<file path="src/rtl/cpu_pkg.sv">
// Shared types for the memory access unit and its lane formatter.
package cpu_pkg;

  typedef enum logic [1:0] {
    IDLE   = 2'd0,
    REQ    = 2'd1,
    WAIT_R = 2'd2
  } mau_state_e;

  localparam logic [3:0] MEM_BE_WORD = 4'b1111;

endpackage

</file>
<file path="src/rtl/mem_lane_fmt.sv">
// Byte-lane formatting: store replication, lane strobes and load byte extraction.
module mem_lane_fmt
  import cpu_pkg::*;
(
  input  logic        byte_i,
  input  logic [1:0]  lane_i,
  input  logic [31:0] wdata_i,
  input  logic [31:0] rdata_i,
  output logic [3:0]  be_o,
  output logic [31:0] wdata_o,
  output logic [31:0] rdata_o
);

  // Select word pass-through or single-byte lane handling
  always_comb begin
    be_o    = MEM_BE_WORD;
    wdata_o = wdata_i;
    rdata_o = rdata_i;
    if (byte_i) begin
      be_o    = 4'b0001 << lane_i;
      wdata_o = {4{wdata_i[7:0]}};
      rdata_o = {24'h000000, rdata_i[{lane_i, 3'b000} +: 8]};
    end else begin
      be_o    = MEM_BE_WORD;
      wdata_o = wdata_i;
      rdata_o = rdata_i;
    end
  end

endmodule

</file>
<file path="src/rtl/mem_access_unit.sv">
// Load/store unit: request/ready/rvalid handshake to a multi-cycle data RAM,
// alignment check, timeout, pipeline stall and registered load write-back.
module mem_access_unit
  import cpu_pkg::*;
#(
  parameter int ADDR_W      = 13,
  parameter int DATA_W      = 32,
  parameter int REG_AW      = 4,
  parameter int TIMEOUT_CYC = 64
) (
  input  logic              clk,
  input  logic              rst_n,
  input  logic              req_valid,
  input  logic              req_we,
  input  logic              req_byte,
  input  logic [ADDR_W-1:0] req_addr,
  input  logic [DATA_W-1:0] req_wdata,
  input  logic [REG_AW-1:0] req_rt,
  input  logic              flush,
  output logic              stall,
  output logic              mem_req,
  output logic              mem_we,
  output logic [ADDR_W-3:0] mem_addr,
  output logic [3:0]        mem_be,
  output logic [DATA_W-1:0] mem_wdata,
  input  logic              mem_ready,
  input  logic              mem_rvalid,
  input  logic [DATA_W-1:0] mem_rdata,
  output logic              wb_en,
  output logic [REG_AW-1:0] wb_addr,
  output logic [DATA_W-1:0] wb_data,
  output logic              done,
  output logic              err
);

  localparam int                CNT_W   = $clog2(TIMEOUT_CYC);
  localparam logic [CNT_W-1:0]  CNT_MAX = CNT_W'(TIMEOUT_CYC - 1);

  mau_state_e        state_q;
  logic [CNT_W-1:0]  cnt_q;
  logic              we_q;
  logic              byte_q;
  logic [1:0]        lane_q;
  logic [REG_AW-1:0] rt_q;
  logic              sup_q;
  logic              mem_req_q;
  logic              mem_we_q;
  logic [ADDR_W-3:0] mem_addr_q;
  logic [3:0]        mem_be_q;
  logic [DATA_W-1:0] mem_wdata_q;
  logic              wb_en_q;
  logic [REG_AW-1:0] wb_addr_q;
  logic [DATA_W-1:0] wb_data_q;
  logic              done_q;
  logic              err_q;

  logic              fmt_byte_s;
  logic [1:0]        fmt_lane_s;
  logic [3:0]        fmt_be_s;
  logic [DATA_W-1:0] fmt_wdata_s;
  logic [DATA_W-1:0] fmt_rdata_s;

  // In IDLE the formatter sees the incoming request; afterwards the latched access
  assign fmt_byte_s = (state_q == IDLE) ? req_byte      : byte_q;
  assign fmt_lane_s = (state_q == IDLE) ? req_addr[1:0] : lane_q;

  mem_lane_fmt u_lane_fmt (
    .byte_i  (fmt_byte_s),
    .lane_i  (fmt_lane_s),
    .wdata_i (req_wdata),
    .rdata_i (mem_rdata),
    .be_o    (fmt_be_s),
    .wdata_o (fmt_wdata_s),
    .rdata_o (fmt_rdata_s)
  );

  assign stall = (state_q != IDLE) | ((state_q == IDLE) & req_valid & ~flush);

  // Access FSM with registered memory-side and write-back outputs
  always_ff @(posedge clk or negedge rst_n) begin
    if (!rst_n) begin
      state_q     <= IDLE;
      cnt_q       <= '0;
      we_q        <= 1'b0;
      byte_q      <= 1'b0;
      lane_q      <= 2'b00;
      rt_q        <= '0;
      sup_q       <= 1'b0;
      mem_req_q   <= 1'b0;
      mem_we_q    <= 1'b0;
      mem_addr_q  <= '0;
      mem_be_q    <= 4'b0000;
      mem_wdata_q <= '0;
      wb_en_q     <= 1'b0;
      wb_addr_q   <= '0;
      wb_data_q   <= '0;
      done_q      <= 1'b0;
      err_q       <= 1'b0;
    end else begin
      wb_en_q <= 1'b0;
      done_q  <= 1'b0;
      err_q   <= 1'b0;
      case (state_q)
        IDLE: begin
          if (req_valid && !flush) begin
            we_q   <= req_we;
            byte_q <= req_byte;
            lane_q <= req_addr[1:0];
            rt_q   <= req_rt;
            sup_q  <= 1'b0;
            cnt_q  <= '0;
            if (!req_byte && (req_addr[1:0] != 2'b00)) begin
              err_q <= 1'b1;
            end else begin
              state_q     <= REQ;
              mem_req_q   <= 1'b1;
              mem_we_q    <= req_we;
              mem_addr_q  <= req_addr[ADDR_W-1:2];
              mem_be_q    <= fmt_be_s;
              mem_wdata_q <= fmt_wdata_s;
            end
          end
        end
        REQ: begin
          cnt_q <= cnt_q + CNT_W'(1);
          if (mem_ready) begin
            mem_req_q <= 1'b0;
            mem_we_q  <= 1'b0;
            if (we_q) begin
              state_q <= IDLE;
              done_q  <= 1'b1;
            end else begin
              state_q <= WAIT_R;
              sup_q   <= flush;
            end
          end else if (flush) begin
            mem_req_q <= 1'b0;
            mem_we_q  <= 1'b0;
            state_q   <= IDLE;
          end else if (cnt_q == CNT_MAX) begin
            mem_req_q <= 1'b0;
            mem_we_q  <= 1'b0;
            err_q     <= 1'b1;
            state_q   <= IDLE;
          end
        end
        WAIT_R: begin
          cnt_q <= cnt_q + CNT_W'(1);
          if (mem_rvalid) begin
            state_q <= IDLE;
            if (!(sup_q || flush)) begin
              wb_en_q   <= 1'b1;
              wb_addr_q <= rt_q;
              wb_data_q <= fmt_rdata_s;
              done_q    <= 1'b1;
            end
          end else begin
            if (flush) begin
              sup_q <= 1'b1;
            end
            if (cnt_q == CNT_MAX) begin
              err_q   <= 1'b1;
              state_q <= IDLE;
            end
          end
        end
        default: begin
          state_q   <= IDLE;
          mem_req_q <= 1'b0;
          mem_we_q  <= 1'b0;
        end
      endcase
    end
  end

  assign mem_req   = mem_req_q;
  assign mem_we    = mem_we_q;
  assign mem_addr  = mem_addr_q;
  assign mem_be    = mem_be_q;
  assign mem_wdata = mem_wdata_q;
  assign wb_en     = wb_en_q;
  assign wb_addr   = wb_addr_q;
  assign wb_data   = wb_data_q;
  assign done      = done_q;
  assign err       = err_q;

endmodule

</file>
<file path="config.mk">
export PLATFORM = ihp-sg13g2
export DESIGN_NAME = mem_access_unit
export DESIGN_NICKNAME = d
export VERILOG_FILES = /design/src/rtl/cpu_pkg.sv /design/src/rtl/mem_lane_fmt.sv /design/src/rtl/mem_access_unit.sv
export SDC_FILE = /design/constraint.sdc
export NUM_CORES = 1
export LEC_CHECK = 0
export BUFFER_PORTS_ARGS = -buffer_cell sg13g2_buf_2
export CAP_MARGIN = 30
export CORE_MARGIN = 18
export CORE_UTILIZATION = 45
export DETAILED_ROUTE_END_ITERATION = 8
export MAX_ROUTING_LAYER = Metal4
export PLACE_DENSITY = 0.89
export SYNTH_ARGS = -nofsm -noshare
export SYNTH_HDL_FRONTEND = slang
export SYNTH_SLANG_ARGS = --single-unit
</file>
<file path="constraint.sdc">
create_clock -name clk -period 1 [get_ports clk]
set_input_delay 0.05 -clock clk [delete_from_list [all_inputs] [get_ports clk]]
set_output_delay 0.05 -clock clk [all_outputs]
set_load 0.02 [all_outputs]
</file>
==> results_dict.tcl, run 1 <==
set metrics [dict create \
    hpwl_um 16600 \
    gp_congestion 0.773 \
    drv_cap 0 \
    wl_metal3_um 10400 \
    drc 0 \
    antenna_found_initial 0 \
    drive_gt1_share_pct 40.2 \
    cp_max_fo 7 \
    antenna_left 0 \
    grt_max_degree 17 \
    p_leak_uw 0.477 \
    antenna_cells 0 \
    placed_cell_area_um2 10800 \
    fp-row-count 36 \
    finalCriticalPeriod_ps 1180 \
    core_um2 18700 \
    cts_max_path_buffers 2 \
    clk_latency_ps 330 \
    ir_worst_vdd_v 0.0152 \
    wl_metal2_um 14700 \
    wire_per_inst_um 33.7 \
    cp_data_required_time_ps 1200 \
    syn-num-nets 534 \
    final_common_cell "buf_2" \
    dr_wl_metal4_um 2090 \
    fin_crit_sh_pct 118 \
    start_util_pct 45.6 \
    regArea_um2 5150 \
    layout_setup_ws_ps -182 \
    ys_seq_area_share_pct 60.4 \
    powerDensity_nw_per_um2 976 \
    drtIter0Drc 405 \
    final_area_um2 13800 \
    pin_count 178 \
    syn_area_um2 8520 \
    syn_to_final_growth_pct 62.5 \
    tritoncts "built" \
    grt_pass1_vias 4848 \
    port_buffers 177 \
    root_buffer "buf_4" \
    multi_input_area_um2 3100 \
    gr-usage-all-layers_pct 15.1 \
    cp-start-kind "register" \
    endpoint_kind "register" \
    worst_slew_pin_slew_ps 233 \
    rsz0062_at_grt "true" \
    grt.overflow.total 0 \
    num_tap_cells 0 \
    outcome "finished, violations left" \
    syn_avg_cell_area_um2 19.1 \
    grt.metal4_usage_pct 0.612 \
    viasPerCell 6.30 \
    hold_path_class "input port to register" \
    final_cell_mix "buf_2 (200), dfrbpq_1 (104), dlygate4sd3_1 (86), inv_1 (51)" \
    yosysWarningCount 1 \
    n_fill_cell 649 \
    routed-via-count 5093 \
    routed_wl_um 27300 \
    cts_buffers 17 \
    crit_type "register to register" \
    finalMaxSlewViolations 0 \
    clk_pin_slew_ps 40 \
    synth_cells 445 \
    final_hold_viol_count 0 \
    grt_pass1_wl_um 37200 \
    use_metal3_pct 14.9 \
    slew_headroom_pct 90.7 \
    ys_ff_latch 105 \
    fmax_mhz 846 \
    dr.pass1.iters 4 \
    numClockSinks 105 \
    dieArea_um2 30100 \
    drv_fanout 1 \
    ys_types 24 \
    setup_viol 83 \
    use_metal2_pct 29.9 \
    power_uw 13500 \
    grt_most_used_layer "Metal2" \
    worst_clock_skew_ps 3.58 \
    die_h_um 174 \
    htreeDepth 4 \
    final_nets 893 \
    crit_arrival_ps 1390 \
    die_width_um 174 \
    violations "max-fanout violations, negative setup slack" \
]
[cells in the mapped netlist (all sizes together)]
cell type	n	share of area, %
o21ai	14	1.5
or2	4	0.43
nand2	14	1.2
nand2b	6	0.64
nand3	5	0.53
xor2	1	0.17
and2	2	0.21
nor2	40	3.5
or3	1	0.15
a22oi	41	5.2
a21o	2	0.30
nor3	3	0.32
mux2	42	8.9
dfrbpq	105	60
nor2b	11	1.2
buf	32	3.5
inv	44	2.8
a21oi	67	7.1
nand3b	1	0.15
a221oi	10	1.7
[report_power, final]
part           total [µW]  switching [µW]  internal [µW]
combinational        3650            1880           1770
clock                2270            1040           1230
sequential           7600             474           7120
[per-stage QoR]
stage / instances / setup TNS [ps] / utilization (%) / setup WS, ps / hold WS [ps]
after detailed placement: 680 / -8310 / 57.7 / -164 / 228
after global placement: 679 / -4810 / 57.7 / -95.9 / 223
after floorplan: 445 / -2450 / - / -94.2 / 146
final: 809 / -7480 / 74.1 / -182 / 72.2
after CTS: 800 / -5000 / 70.0 / -114 / 13.4
after global routing: 809 / -11550 / 74.1 / -238 / 69.5
[routing by layer]
| layer | vias up | part of all wire (%) |
|---|---|---|
| Metal5 | - | 0 |
| Metal4 | 0 | 7.7 |
| Metal3 | 297 | 38 |
| Metal2 | 2436 | 54 |
| Metal1 | 2360 | - |
[cell families (layout without fill, tap and decap cells)]
group                  Yosys count  after routing  synth area share (%)
AO/OA/AOI/OAI                  134            134                  15.9
XOR/XNOR                         1              1                 0.170
buffers and inverters           76            440                  6.35
flip-flops                     105            105                  60.4
multiplexers                    42             42                  8.95
AND/OR/NAND/NOR                 87             87                  8.29
[final cells by class]
type	count	area share [%]
Inverter	44	1.73
Timing Repair Buffer	372	35.6
Clock buffer	17	2.83
Sequential cell	105	37.2
Multi-Input combinational cell	264	22.4
Clock inverter	7	0.275
[registers in the layout, summed over array words and instances (netlist names)]
register,flops
rt_q,4
byte_q,1
mem_we,1
we_q,1
wb_data,32
mem_req,1
err,1
mem_be,4
lane_q,2
cnt_q,6
sup_q,1
wb_addr,4
done,1
mem_wdata,32
wb_en,1
mem_addr,11
state_q,2
[path summary, 6_finish.rpt]
| kind | start | endpoint | slack [ps] | cells past startpoint |
|---|---|---|---|---|
| max | state_q[0] | mem_wdata[12] | -180 | 9 |
| min | flush | sup_q | 70 | 4 |
| max reg2reg | state_q[0] | mem_wdata[12] | -180 | 9 |
| min reg2reg | mem_we | mem_we | 300 | 2 |
| max in group asynchronous | rst_n | rt_q[3] | 30 | 5 |
| min in group asynchronous | rst_n | mem_wdata[8] | 370 | 2 |
[worst max-delay path: stages (launching register included)]
cell	delay [ps]
dfrbpq_2	200
buf_8	80
nor2_2	70
nand2b_1	100
nor2_2	140
buf_2	130
buf_8	90
buf_8	80
nor2_1	70
a21oi_2	90
[repair_timing]
action / CTS / global route
hold endpoints to repair: 92 / 0
setup buffers: 11 / 10
gates cloned: 0 / 0
hold buffers: 86 / 0
pin swaps: 21 / 23
resized for setup: 60 / 75
setup endpoints to repair: 92 / 98
Note: power is estimated with default switching activity, not from simulation.
==> run 2: changes to the inputs <==
- GPL_TIMING_DRIVEN: default -> 0
==> results_dict.tcl, run 2 (same netlist as run 1, synthesis figures left out) <==
set metrics [dict create \
    final_area_um2 14800 \
    htreeDepth 4 \
    cts_buffers 17 \
    grt_max_degree 17 \
    pin_count 178 \
    slew_headroom_pct 89.1 \
    grt_pass1_vias 5227 \
    cp_data_required_time_ps 1220 \
    drc 0 \
    hold_depth 5 \
    gr-usage-all-layers_pct 17.6 \
    routed_wl_um 29700 \
    numClockSinks 105 \
    fin_cells 834 \
    cts_max_path_buffers 2 \
    finalMaxSlewViolations 0 \
    drv_fanout 1 \
    start_util_pct 45.6 \
    dieArea_um2 30100 \
    p_leak_uw 0.443 \
    cp_max_fo 7 \
    grt_pass1_wl_um 42400 \
    antenna_left 0 \
    die_width_um 174 \
    gp_congestion 0.750 \
    drv_cap 0 \
    cp-start-kind "register" \
    clk_latency_ps 350 \
    antenna_cells 0 \
    crit_arrival_ps 1560 \
    final_nets 918 \
    drtIter0Drc 597 \
    final_util_pct 79.1 \
    die_h_um 174 \
    fin_crit_sh_pct 134 \
    wl_metal3_um 11200 \
    outcome "finished, violations left" \
    ff2ff_path_depth 11 \
    clk_pin_slew_ps 40 \
    dr_wl_metal4_um 2060 \
    hpwl_um 18200 \
    wire_per_inst_um 35.6 \
    hold_path_class "input port to register" \
    placed_cell_area_um2 10600 \
    rsz0062_at_grt "true" \
    place_inst 666 \
    num_tap_cells 0 \
    drive_gt1_share_pct 41.4 \
    worst_slew_pin_slew_ps 273 \
    wl_metal2_um 16500 \
    viasPerCell 6.47 \
    dr.pass1.iters 5 \
    tritoncts "built" \
    endpoint_kind "register" \
    dp_slack_ps -738 \
    violations "max-fanout violations, negative setup slack" \
    whs_ps 56.3 \
    crit_type "register to register" \
    final_cell_mix "buf_2 (188), dfrbpq_1 (103), dlygate4sd3_1 (87), buf_8 (54), buf_1 (51)" \
    antenna_found_initial 0 \
    powerDensity_nw_per_um2 937 \
    fp-row-count 36 \
    root_buffer "buf_4" \
    final_hold_viol_count 0 \
    worst_clock_skew_ps 6.93 \
    core_um2 18700 \
    ir_worst_vdd_v 0.0102 \
    routed-via-count 5398 \
    setup_viol 101 \
    fmax_mhz 745 \
    final_common_cell "buf_2" \
    layout_setup_ws_ps -343 \
    syn_to_final_growth_pct 73.6 \
    grt.overflow.total 0 \
    finalCriticalPeriod_ps 1340 \
    port_buffers 177 \
]
run 2: changes by cell type in the layout (fill, tap and decap cells not counted), sizes merged:
cell	previous run	this run
dlygate4sd3	86	87
buf	303	327
run 2: worst paths after layout:
check                      slack, ps  startpoint            end
min in group asynchronous        100       rst_n   mem_wdata[2]
min                               60       flush          sup_q
max reg2reg                     -340  state_q[1]  mem_wdata[12]
max in group asynchronous        320       rst_n    wb_data[13]
max                             -340  state_q[1]  mem_wdata[12]
min reg2reg                      300      mem_we         mem_we
run 2: timing repair:
action                                 4_1_cts  5_1_grt
gates resized for setup                    200       63
endpoints found under the hold margin       91        0
setup endpoints to repair                  102      104
gates cloned                                 0        0
hold buffers                                87        0
pin swaps                                   46       29
setup buffers                               51       24
run 2: final cells by class:
cell class,instances,area (µm²)
clock inverter,7,38.1
sequential,105,5150
fill,591,3900
inverter,44,258
timing repair buffer,377,5360
multi-input combinational,264,3150
buffer,20,441
clock buffer,17,392
run 2: through the flow:
stage	total power [µW]	TNS, ps
after global placement	10300	-66340
after global routing	14300	-28590
after detailed placement	10500	-48090
final	13900	-23860
after floorplan	9020	-2450
after CTS	13500	-16320
run 2: where the power goes:
| part | total [µW] | switching [µW] | internal, µW |
|---|---|---|---|
| clock network | 2310 | 1070 | 1230 |
| logic | 3970 | 2010 | 1960 |
| registers | 7590 | 468 | 7120 |
run 2: critical path, stage by stage, from the launching register on:
cell	delay [ps]
dfrbpq_2	200
or2_1	110
mux2_1	190
buf_8	90
buf_16	70
buf_8	70
buf_16	70
buf_16	70
buf_16	70
nor2b_2	120
a21oi_2	70
a21oi_2	80
run 2: layer usage:
metal   vias up  GRT usage (%)  share of wire [%]
Metal2     2687           36.1                 55
Metal3      306           16.2                 38
Metal4        0          0.926                6.9
Metal1     2405              -                  -
Metal5        -              -                  0
